[src/rtl/kaipokrandt_fsm_dispatch_pkg.sv]
// ISA definitions for the instruction dispatcher: class codes, field slices,
// decoded-class bundle and dispatcher state encoding.
package kaipokrandt_isa_pkg;

   localparam logic [3:0] CLS_NOP     = 4'h0;
   localparam logic [3:0] CLS_ALU_REG = 4'h1;
   localparam logic [3:0] CLS_ALU_IMM = 4'h2;
   localparam logic [3:0] CLS_LOAD    = 4'h3;
   localparam logic [3:0] CLS_STORE   = 4'h4;
   localparam logic [3:0] CLS_JMP     = 4'h5;
   localparam logic [3:0] CLS_HALT    = 4'hF;

   typedef enum logic [2:0] {
      ST_IDLE      = 3'd0,
      ST_FETCH     = 3'd1,
      ST_DECODE    = 3'd2,
      ST_DISPATCH  = 3'd3,
      ST_WAIT_DONE = 3'd4,
      ST_HALT      = 3'd5
   } state_e;

   typedef struct packed {
      logic nop;
      logic alu_reg;
      logic alu_imm;
      logic load;
      logic store;
      logic jmp;
      logic halt;
      logic illegal;
   } dec_t;

   function automatic logic [3:0] ir_cls(input logic [15:0] ir);
      return ir[15:12];
   endfunction

   function automatic logic [3:0] ir_op(input logic [15:0] ir);
      return ir[11:8];
   endfunction

   function automatic logic [3:0] ir_dst(input logic [15:0] ir);
      return ir[7:4];
   endfunction

   function automatic logic [3:0] ir_src(input logic [15:0] ir);
      return ir[3:0];
   endfunction

endpackage

[src/rtl/kaipokrandt_fsm_dispatch_if.sv]
// Dispatcher bus: instruction fetch port plus launch/decode/done lines to the
// execution units. master = dispatcher side, slave = memory/execution side.
interface kaipokrandt_fsm_dispatch_if #(
   parameter int AW = 8
);
   logic          mem_rd_req;
   logic [AW-1:0] mem_addr;
   logic          mem_rd_ack;
   logic [15:0]   mem_rdata;
   logic          start;
   logic          dec_alu_reg;
   logic          dec_alu_imm;
   logic          dec_mem;
   logic          mem_is_store;
   logic [3:0]    alu_op;
   logic [3:0]    dst_sel;
   logic [3:0]    src_sel;
   logic [2:0]    unit_done;

   modport master (
      output mem_rd_req, mem_addr, start, dec_alu_reg, dec_alu_imm, dec_mem,
             mem_is_store, alu_op, dst_sel, src_sel,
      input  mem_rd_ack, mem_rdata, unit_done
   );

   modport slave (
      input  mem_rd_req, mem_addr, start, dec_alu_reg, dec_alu_imm, dec_mem,
             mem_is_store, alu_op, dst_sel, src_sel,
      output mem_rd_ack, mem_rdata, unit_done
   );
endinterface

[src/rtl/kaipokrandt_fsm_dispatch_instr_decode.sv]
// Combinational instruction-class decoder: ir -> one-hot class + illegal flag.
import kaipokrandt_isa_pkg::*;

module kaipokrandt_instr_decode (
   input  logic [15:0] ir_i,
   output dec_t        dec_o
);
   always_comb begin
      dec_o = '0;
      case (ir_cls(ir_i))
         CLS_NOP:     dec_o.nop     = 1'b1;
         CLS_ALU_REG: dec_o.alu_reg = 1'b1;
         CLS_ALU_IMM: dec_o.alu_imm = 1'b1;
         CLS_LOAD:    dec_o.load    = 1'b1;
         CLS_STORE:   dec_o.store   = 1'b1;
         CLS_JMP:     dec_o.jmp     = 1'b1;
         CLS_HALT:    dec_o.halt    = 1'b1;
         default:     dec_o.illegal = 1'b1;
      endcase
   end
endmodule

[src/rtl/kaipokrandt_fsm_dispatch.sv]
// Instruction sequencer: fetch, decode, launch one execution unit, wait for its
// done (with timeout), advance pc. NOP/JMP/HALT are handled here.
//
//   state     | meaning
//   IDLE      | between instructions, waits for run
//   FETCH     | mem_rd_req held until mem_rd_ack, ir captured on ack
//   DECODE    | class decoded from ir, dec_* valid from here on
//   DISPATCH  | one-cycle start pulse, timeout counter cleared
//   WAIT_DONE | waits for selected unit's done bit or timeout
//   HALT      | terminal until reset (HALT class, illegal, timeout)
import kaipokrandt_isa_pkg::*;

module kaipokrandt_fsm_dispatch #(
   parameter int AW          = 8,
   parameter int TIMEOUT_CYC = 64
) (
   input  logic                          clk,
   input  logic                          reset,
   input  logic                          run,
   kaipokrandt_fsm_dispatch_if.master    bus,
   output logic [AW-1:0]                 pc,
   output logic                          busy,
   output logic                          halted,
   output logic                          err_illegal,
   output logic                          err_timeout
);
   localparam int CW = (TIMEOUT_CYC > 2) ? $clog2(TIMEOUT_CYC) : 1;
   localparam logic [CW-1:0] CNT_LAST = CW'(TIMEOUT_CYC - 1);

   state_e        state_q, state_d;
   logic [15:0]   ir_q, ir_d;
   logic [AW-1:0] pc_q, pc_d;
   logic [CW-1:0] cnt_q, cnt_d;
   logic          err_ill_q, err_ill_d;
   logic          err_to_q, err_to_d;

   dec_t dec;
   logic in_exec;
   logic sel_alu_reg, sel_alu_imm, sel_mem;
   logic sel_done;
   logic is_unit_cls;

   kaipokrandt_instr_decode u_decode (
      .ir_i  (ir_q),
      .dec_o (dec)
   );

   // dec_* lines stay valid from DECODE through WAIT_DONE and drop on return to IDLE
   assign in_exec     = (state_q == ST_DECODE) || (state_q == ST_DISPATCH) ||
                        (state_q == ST_WAIT_DONE);
   assign sel_alu_reg = in_exec & dec.alu_reg;
   assign sel_alu_imm = in_exec & dec.alu_imm;
   assign sel_mem     = in_exec & (dec.load | dec.store);
   assign is_unit_cls = dec.alu_reg | dec.alu_imm | dec.load | dec.store;
   assign sel_done    = (sel_alu_reg & bus.unit_done[0]) |
                        (sel_alu_imm & bus.unit_done[1]) |
                        (sel_mem     & bus.unit_done[2]);

   always_comb begin
      state_d   = state_q;
      ir_d      = ir_q;
      pc_d      = pc_q;
      cnt_d     = cnt_q;
      err_ill_d = err_ill_q;
      err_to_d  = err_to_q;
      case (state_q)
         ST_IDLE: begin
            if (run) state_d = ST_FETCH;
         end
         ST_FETCH: begin
            if (bus.mem_rd_ack) begin
               ir_d    = bus.mem_rdata;
               state_d = ST_DECODE;
            end
         end
         ST_DECODE: begin
            if (is_unit_cls) begin
               state_d = ST_DISPATCH;
            end else if (dec.nop) begin
               pc_d    = pc_q + AW'(1);
               state_d = ST_IDLE;
            end else if (dec.jmp) begin
               pc_d    = ir_q[AW-1:0];
               state_d = ST_IDLE;
            end else if (dec.halt) begin
               state_d = ST_HALT;
            end else begin
               err_ill_d = 1'b1;
               state_d   = ST_HALT;
            end
         end
         ST_DISPATCH: begin
            cnt_d   = '0;
            state_d = ST_WAIT_DONE;
         end
         ST_WAIT_DONE: begin
            // done on the limit cycle still completes normally
            if (sel_done) begin
               pc_d    = pc_q + AW'(1);
               state_d = ST_IDLE;
            end else if (cnt_q == CNT_LAST) begin
               err_to_d = 1'b1;
               state_d  = ST_HALT;
            end else begin
               cnt_d = cnt_q + CW'(1);
            end
         end
         ST_HALT: state_d = ST_HALT;
         default: state_d = ST_IDLE;
      endcase
   end

   always_ff @(posedge clk or negedge reset) begin
      if (!reset) begin
         state_q   <= ST_IDLE;
         ir_q      <= '0;
         pc_q      <= '0;
         cnt_q     <= '0;
         err_ill_q <= 1'b0;
         err_to_q  <= 1'b0;
      end else begin
         state_q   <= state_d;
         ir_q      <= ir_d;
         pc_q      <= pc_d;
         cnt_q     <= cnt_d;
         err_ill_q <= err_ill_d;
         err_to_q  <= err_to_d;
      end
   end

   assign bus.mem_rd_req   = (state_q == ST_FETCH);
   assign bus.mem_addr     = (state_q == ST_FETCH) ? pc_q : '0;
   assign bus.start        = (state_q == ST_DISPATCH);
   assign bus.dec_alu_reg  = sel_alu_reg;
   assign bus.dec_alu_imm  = sel_alu_imm;
   assign bus.dec_mem      = sel_mem;
   assign bus.mem_is_store = in_exec & dec.store;
   assign bus.alu_op       = (state_q == ST_HALT) ? 4'h0 : ir_op(ir_q);
   assign bus.dst_sel      = (state_q == ST_HALT) ? 4'h0 : ir_dst(ir_q);
   assign bus.src_sel      = (state_q == ST_HALT) ? 4'h0 : ir_src(ir_q);

   assign pc          = pc_q;
   assign busy        = (state_q != ST_IDLE) && (state_q != ST_HALT);
   assign halted      = (state_q == ST_HALT);
   assign err_illegal = err_ill_q;
   assign err_timeout = err_to_q;
endmodule

[src/flat_wrapper.sv]
// flat-port wrapper written by rule: the top's interface ports become plain ports
module kaipokrandt_fsm_dispatch_flat 
#(
   parameter int AW          = 8,
   parameter int TIMEOUT_CYC = 64
)
  (clk, reset, run, pc, busy, halted, err_illegal, err_timeout, bus_mem_rd_req, bus_mem_addr, bus_start, bus_dec_alu_reg, bus_dec_alu_imm, bus_dec_mem, bus_mem_is_store, bus_alu_op, bus_dst_sel, bus_src_sel, bus_mem_rd_ack, bus_mem_rdata, bus_unit_done);
  kaipokrandt_fsm_dispatch_if #(.AW(AW)) bus_i ();
  input  logic clk;
  input  logic reset;
  input  logic run;
  output logic [AW-1:0] pc;
  output logic busy;
  output logic halted;
  output logic err_illegal;
  output logic err_timeout;
  output wire logic [$bits(bus_i.mem_rd_req)-1:0] bus_mem_rd_req;
  output wire logic [$bits(bus_i.mem_addr)-1:0] bus_mem_addr;
  output wire logic [$bits(bus_i.start)-1:0] bus_start;
  output wire logic [$bits(bus_i.dec_alu_reg)-1:0] bus_dec_alu_reg;
  output wire logic [$bits(bus_i.dec_alu_imm)-1:0] bus_dec_alu_imm;
  output wire logic [$bits(bus_i.dec_mem)-1:0] bus_dec_mem;
  output wire logic [$bits(bus_i.mem_is_store)-1:0] bus_mem_is_store;
  output wire logic [$bits(bus_i.alu_op)-1:0] bus_alu_op;
  output wire logic [$bits(bus_i.dst_sel)-1:0] bus_dst_sel;
  output wire logic [$bits(bus_i.src_sel)-1:0] bus_src_sel;
  input wire logic [$bits(bus_i.mem_rd_ack)-1:0] bus_mem_rd_ack;
  input wire logic [$bits(bus_i.mem_rdata)-1:0] bus_mem_rdata;
  input wire logic [$bits(bus_i.unit_done)-1:0] bus_unit_done;
  assign bus_mem_rd_req = bus_i.mem_rd_req;
  assign bus_mem_addr = bus_i.mem_addr;
  assign bus_start = bus_i.start;
  assign bus_dec_alu_reg = bus_i.dec_alu_reg;
  assign bus_dec_alu_imm = bus_i.dec_alu_imm;
  assign bus_dec_mem = bus_i.dec_mem;
  assign bus_mem_is_store = bus_i.mem_is_store;
  assign bus_alu_op = bus_i.alu_op;
  assign bus_dst_sel = bus_i.dst_sel;
  assign bus_src_sel = bus_i.src_sel;
  assign bus_i.mem_rd_ack = bus_mem_rd_ack;
  assign bus_i.mem_rdata = bus_mem_rdata;
  assign bus_i.unit_done = bus_unit_done;
  kaipokrandt_fsm_dispatch #(.AW(AW), .TIMEOUT_CYC(TIMEOUT_CYC)) u_core (.clk(clk), .reset(reset), .run(run), .bus(bus_i), .pc(pc), .busy(busy), .halted(halted), .err_illegal(err_illegal), .err_timeout(err_timeout));
endmodule
[config.mk]
export PLATFORM = ihp-sg13g2
export DESIGN_NAME = kaipokrandt_fsm_dispatch_flat
export DESIGN_NICKNAME = d
export VERILOG_FILES = /design/src/rtl/kaipokrandt_fsm_dispatch_pkg.sv /design/src/rtl/kaipokrandt_fsm_dispatch_if.sv /design/src/rtl/kaipokrandt_fsm_dispatch_instr_decode.sv /design/src/rtl/kaipokrandt_fsm_dispatch.sv /design/src/flat_wrapper.sv
export SDC_FILE = /design/constraint.sdc
export NUM_CORES = 1
export LEC_CHECK = 0
export BUFFER_PORTS_ARGS = -buffer_cell sg13g2_buf_4
export CORE_MARGIN = 20
export CORE_UTILIZATION = 35
export CTS_CLUSTER_DIAMETER = 60
export CTS_CLUSTER_SIZE = 7
export DETAILED_ROUTE_END_ITERATION = 12
export PLACE_DENSITY = 0.61
export SLEW_MARGIN = 10
export SYNTH_ARGS = -nofsm -noshare
export SYNTH_HDL_FRONTEND = slang
export SYNTH_SLANG_ARGS = --single-unit
[constraint.sdc]
create_clock -name clk -period 2.2 [get_ports clk]
set_input_delay 0.33 -clock clk [delete_from_list [all_inputs] [get_ports clk]]
set_output_delay 0.33 -clock clk [all_outputs]
set_load 0.005 [all_outputs]
==> results by group, run 1 <==
Yosys
  • Avg Cell Area, Syn: between 15 and 20 sq um
  • Seq/Total Area, Yosys: 0.4343
  • Ys flop type: dfrbpq_1
  • Cell count after synthesis: 238
  • Most common library cells after synthesis: 35 x dfrbpq_1, 28 x and2_1, 19 x mux2_1, 15 x o21ai_1, 14 x nor2_1
  • #FFs+latches synth: 35
  • Synth Warn #: 1
  • Net Count, Synth: ~260
  • Top-count cell post-synth: dfrbpq_1
  • Synth area leaders: dfrbpq_1 43%, mux2_1 8.7%, and2_1 6.4%, o21ai_1 3.4%, nand3_1 3.0%
  • Synth area leader: dfrbpq_1
  • Syn Std Cell Area: approximately 3900 sq um
  • Post-synth top area share: 0.4343
  • Synth unique cells: 37

Floorplan
  • # IOs: 61
  • Initial Util: 0.3663
  • Core area: ~11000 sq um
  • Core Rows: 27
  • Die Wd: 146.2 um
  • Die height: 146.2 um
  • Die area: 21380 sq um
  • Tap cells: 0

Clock network
  • Clock buffer depth: 2
  • H-tree depth: 3
  • CTS tree: built
  • Number of setup buffers added after CTS: 0
  • Clock Latency Late Sink: between 0.2 and 0.25 ns
  • Worst-path clk slew: roughly 0.04 ns
  • CTS Hold Bufs: 0
  • CTS resizes: 0
  • CTS Buf Count: 9
  • Root buf cell: buf_4
  • Clk sink count: 35

Status
  • Status: complete, no violations

Detailed routing
  • Drt pass-1 iters: 4
  • DRT antenna net count: 0
  • WL per Instance: 25.35 um
  • Iter 0 DRT Violations: between 100 and 150
  • Final wirelength: between 8 and 9 mm
  • DR DRC count: 0
  • DR vias/cell: just under 6
  • Total vias in the final route: 1863

Finish
  • Antenna Cells: 0
  • Register area: 1715 sq um
  • Fillers: 662
  • Multi-input logic area: 1921 sq um
  • Final core occ: 0.4517
  • Area Overhead vs Synth: 23.30%
  • Share of layout cells above drive strength 1: 0.2563
  • Final #Nets: approximately 340

Global route
  • GR Util Metal3: 0.08363
  • Vias in the first global route: 2008
  • GRT overflow: 0
  • Largest net degree at the start of global routing: 9
  • Most Used Layer, Global Route: Metal2
  • Total track usage: 0.05356
  • First-pass GRT wire length: 12.84 mm
  • Initial antenna violation count: 0
  • Metal4 Use GR: 0
  • Metal2 Track Usage GR: 0.1371

Power and ir drop
  • Internal power: 2.155 mW
  • Clk pwr share: 0.100
  • Flop pwr share: 0.469
  • Comb power frac: 0.431
  • Max IR drop VDD: just under 7 mV
  • Power per cell area: approximately 630 nW/um^2
  • Sw frac: 0.2944
  • P_leak: ~400 nW
  • Sw power: between 800 and 900 uW

STA
  • Setup TNS: 0 ns
  • Achievable Freq: between 500 and 600 MHz
  • Fin crit share: 0.7715
  • Worst-Margin Slew: 0.4076 ns
  • Fin crit period: between 1.5 and 2 ns
  • Slew Limit Fails: 0
  • RSZ-0062 raised after global routing: false
  • Hold Vio Cnt, Final: 0
  • Clock skew: 0.005011 ns
  • Max-fanout violation count: 0
  • Setup violations, final: 0
  • Slew headroom: 0.8375

Job
  • Max-Cap Viols: 0

Worst setup path
  • Worst endpoint data arrival time: roughly 1.4 ns
  • Crit end category: output port
  • Req. time, crit path: between 1.5 and 2 ns
  • CP Launch Type: flip-flop
  • CP Max Fanout: 8
  • Crit Path Category: reg2out

Min path
  • Hold Path Class: reg2reg

Placed design
  • Placer congestion estimate: about 0.51
  • DP HPWL: roughly 6.4 mm
  • Port buffer count: 60
==> metrics by stage <==
stage	instances	hold WS (ns)	worst slack (ns)	cell area, sq um	total power [mW]
final	316	0.2896	0.5027	4868	3.055
after global routing	316	0.2659	0.3794	4868	3.260
after CTS	316	0.2797	0.4717	4868	3.093
after detailed placement	302	0.2792	0.7309	4710	2.777
after global placement	302	0.2791	0.7224	4710	2.771
after floorplan	238	0.2670	1.120	3948	2.310
==> registers in the layout (all words and copies together), names as in the netlist <==
| signal | cells |
|---|---|
| u_core.ir_q | 16 |
| u_core.pc | 8 |
| u_core.cnt_q | 6 |
| u_core.state_q | 3 |
| u_core.err_illegal | 1 |
| u_core.err_timeout | 1 |
==> placed cells by master, fill, tap and decap left out, drive strengths merged <==
| master | n |
|---|---|
| nor3 | 5 |
| nand2 | 13 |
| buf | 88 |
| and4 | 2 |
| nand2b | 10 |
| nor4 | 6 |
| mux2 | 20 |
| or2 | 3 |
| nand3b | 5 |
| inv | 16 |
| nand3 | 13 |
| o21ai | 15 |
| and2 | 28 |
| nor2 | 15 |
| a21o | 8 |
| a221oi | 4 |
| a21oi | 9 |
| dfrbpq | 35 |
| xor2 | 2 |
| nand4 | 5 |
| xnor2 | 1 |
| nor2b | 5 |
| a22oi | 7 |
| or4 | 1 |
==> layout make-up <==
type                            instances  area share
Clock inverter                          5    0.005591
Sequential cell                        35      0.3522
Multi-Input combinational cell        177      0.3947
Timing Repair Buffer                   79      0.2072
Clock buffer                            9     0.02684
Inverter                               11     0.01342
==> power groups by stage <==
stage	Clock, mW	Sequential, mW	Combinational [mW]
after floorplan	0	1.38	0.932
after global placement	0	1.44	1.33
after detailed placement	0	1.45	1.33
after CTS	0.319	1.44	1.34
after global routing	0.339	1.47	1.45
final	0.306	1.43	1.32
==> kinds of logic (layout without fill, tap and decap cells) <==
| kind of cell | Yosys count | in the layout | share of synthesized area |
|---|---|---|---|
| AO/OA/AOI/OAI | 43 | 43 | 0.1162 |
| XOR/XNOR | 3 | 3 | 0.01103 |
| buffers and inverters | 26 | 104 | 0.07905 |
| flip-flops | 35 | 35 | 0.4343 |
| multiplexers | 20 | 20 | 0.09238 |
| AND/OR/NAND/NOR | 111 | 111 | 0.2670 |
==> critical path: stages, from the launching register on <==
cell and delay, ns:
dfrbpq_1 0.24, inv_1 0.09, nor3_1 0.34, buf_1 0.24
and2_1 0.13, buf_4 0.09
==> routing by layer <==
| layer | wire length, um | up-vias |
|---|---|---|
| Metal2 | 4355 | 836 |
| Metal1 | - | 1010 |
| Metal4 | 81 | 0 |
| Metal3 | 3574 | 17 |
| Metal5 | 0 | - |
==> final timing paths <==
path,startpoint,endpoint,cells past startpoint,slack [ns]
min in group asynchronous,reset,u_core.pc[6],1,0.31
setup / recovery,u_core.state_q[0],bus_mem_addr[1],5,0.50
hold reg to reg,u_core.err_timeout,u_core.err_timeout,2,0.29
setup reg to reg,u_core.ir_q[14],u_core.cnt_q[2],7,0.74
hold / removal,u_core.err_timeout,u_core.err_timeout,2,0.29
max in group asynchronous,reset,u_core.state_q[2],3,1.34
(Power assumes the default switching activity.)
==> run 2, diff against run 1 <==
- clock period: 2.2 -> 1.7 ns (I/O delays scaled with it)
==> run 2 against run 1 <==
Against the previous run:
- die area stayed put
- via count is 5.3% higher
- cell count is 2.8% higher
- register-to-register slack worse by 0.49 ns
- clock power is 34% higher
- critical path depth is 1 higher
- power is 32% higher
- first-iteration DRC count is 15% lower
- non-clock buffer count is 9 higher
- clock skew hardly changed
- sequential power is 31% higher
- wire length is 6.7% higher
==> results by group, run 2 (synthesis results as in run 1) <==
Clock network
  • Worst-path clk slew: 0.04 ns (about the same)
  • CTS resizes: 0 (unchanged)
  • Clock Latency Late Sink: 0.23 ns (about the same)
  • Number of setup buffers added after CTS: 0 (unchanged)
  • CTS Buf Count: 9 (unchanged)
  • CTS tree: built
  • CTS Hold Bufs: 0 (unchanged)
  • Clk sink count: 35 (unchanged)
  • Clock buffer depth: 2 (unchanged)
  • H-tree depth: 3 (unchanged)
  • Root buf cell: buf_4

Finish
  • Share of layout cells above drive strength 1: 0.2615 (+0.005209)
  • Max reg flops: 16 (unchanged)
  • Antenna Cells: 0 (unchanged)
  • Fillers: 668 (+0.91%)
  • Area Overhead vs Synth: 25.14%
  • Commonest non-fill, non-tap cells in the layout: 69 x buf_4, 35 x dfrbpq_1, 28 x and2_1
  • Final #Nets: 345 (+2.7%)
  • Non-Filler Instances: 325 (+2.8%)
  • Register name with the most flops: u_core.ir_q
  • Post-route cell area: 4941 sq um (+1.5%)
  • Most common cell after layout, fill and taps aside: buf_4

Worst setup path
  • Crit end category: output port
  • CP Max Fanout: 8 (unchanged)
  • Worst endpoint data arrival time: 1.28 ns (-0.09 ns)
  • R2R depth: 6 (-1)
  • Crit Path Category: reg2out
  • Req. time, crit path: 1.44 ns (-0.43 ns)
  • CP Launch Type: flip-flop

Detailed routing
  • Total vias in the final route: 1962 (+5.3%)
  • Metal3 Routed Length: 3.731 mm (+4.4%)
  • WL per Instance: 26.30 um (+3.7%)
  • Drt pass-1 iters: 4 (unchanged)
  • Metal4 Wirelength: 141 um (+74%)
  • DR vias/cell: 6.037 (+2.4%)
  • WL Metal2: 4.660 mm (+7.0%)
  • DR DRC count: 0 (unchanged)
  • DRT antenna net count: 0 (unchanged)
  • Final wirelength: 8.546 mm (+6.7%)
  • Iter 0 DRT Violations: 96 (-15%)

Status
  • Status: complete, no violations

Global route
  • Vias in the first global route: 2096 (+4.4%)
  • Largest net degree at the start of global routing: 9 (unchanged)
  • Initial antenna violation count: 0 (unchanged)
  • First-pass GRT wire length: 13.62 mm (+6.1%)
  • Total track usage: 0.05697 (+0.003409)
  • GRT overflow: 0 (unchanged)

Placed design
  • DP Area: 4783 sq um (+1.5%)
  • Port buffer count: 60 (unchanged)
  • Placer congestion estimate: 0.5110 (+1.2%)
  • DP Cell Count: 311 (+3.0%)
  • DP HPWL: 6.812 mm (+6.0%)

Floorplan
  • Die Wd: 146.2 um (unchanged)
  • Tap cells: 0 (unchanged)
  • Die area: 21380 sq um (unchanged)
  • # IOs: 61 (unchanged)
  • Initial Util: 0.3663 (unchanged)
  • Core area: 10780 sq um (unchanged)
  • Core Rows: 27 (unchanged)
  • Die height: 146.2 um (unchanged)

STA
  • RSZ-0062 raised after global routing: false
  • Setup TNS: 0 ns (unchanged)
  • Achievable Freq: 651.9 MHz
  • Slew Limit Fails: 0 (unchanged)
  • Worst-Margin Slew: 0.4480 ns (+0.04044 ns)
  • Clock skew: 0.005335 ns (+0.0003237 ns)
  • Setup violations, final: 0 (unchanged)
  • Fin crit share: 0.9024
  • Slew headroom: 0.8213 (-0.01613)
  • Fin crit period: 1.534 ns
  • Hold Vio Cnt, Final: 0 (unchanged)
  • Max-fanout violation count: 0 (unchanged)

Min path
  • Hold Path Class: in2reg
  • Hold Path Depth: 2 (unchanged)

Job
  • Max-Cap Viols: 0 (unchanged)

Power and ir drop
  • Power per cell area: 814.2 nW/um^2 (+30%)
  • P_leak: 393.6 nW (-1.5%)
  • Power Total: 4.023 mW (+32%)
  • Max IR drop VDD: 5.658 mV (-18%)
==> run 2: cell types whose count changed in the layout (fill, tap and decap cells not counted), sizes merged <==
cell,delta
buf,+9
==> run 2: area by class of cell <==
| class | count | area, sq um | area share |
|---|---|---|---|
| Clock buffer | 9 | 130.6 | 0.02644 |
| Clock inverter | 5 | 27.22 | 0.005509 |
| Inverter | 11 | 65.32 | 0.01322 |
| Multi-Input combinational cell | 177 | 1921 | 0.3889 |
| Sequential cell | 35 | 1715 | 0.3470 |
| Timing Repair Buffer | 88 | 1081 | 0.2189 |
==> run 2: through the flow <==
stage	worst slack, ns	hold slack [ns]	util
2_1_floorplan	0.6199	0.2670	-
3_3_place_gp	0.3498	0.2744	0.4438
3_5_place_dp	0.2637	0.2765	0.4438
4_1_cts	0.1500	0.2093	0.4584
5_1_grt	0.04553	0.1893	0.4584
6_report	0.1659	0.2147	0.4584
==> run 2: final timing paths <==
check	to	startpoint	slack, ns
max	bus_mem_addr[5]	u_core.state_q[0]	0.17
min	u_core.ir_q[3]	bus_mem_rdata[3]	0.21
max reg2reg	u_core.cnt_q[0]	u_core.ir_q[13]	0.25
min reg2reg	u_core.err_timeout	u_core.err_timeout	0.29
min in group asynchronous	u_core.state_q[0]	reset	0.24
max in group asynchronous	u_core.ir_q[1]	reset	1.07
==> run 2: worst max-delay path: stages, from the launching register on <==
cell	delay, ns
dfrbpq_1	0.26
inv_1	0.10
nor3_1	0.13
buf_1	0.16
buf_1	0.18
and2_1	0.13
buf_4	0.09
==> run 2: layer usage <==
metal	part of all wire	vias up	global-route usage
Metal5	0.0014	-	0
Metal3	0.44	37	0.08740
Metal1	-	1032	-
Metal4	0.016	2	0
Metal2	0.55	891	0.1478
==> run 2: report_power, final <==
group          internal [mW]  switching (mW)
logic                  0.995           0.750
registers               1.62           0.250
clock network          0.203           0.206
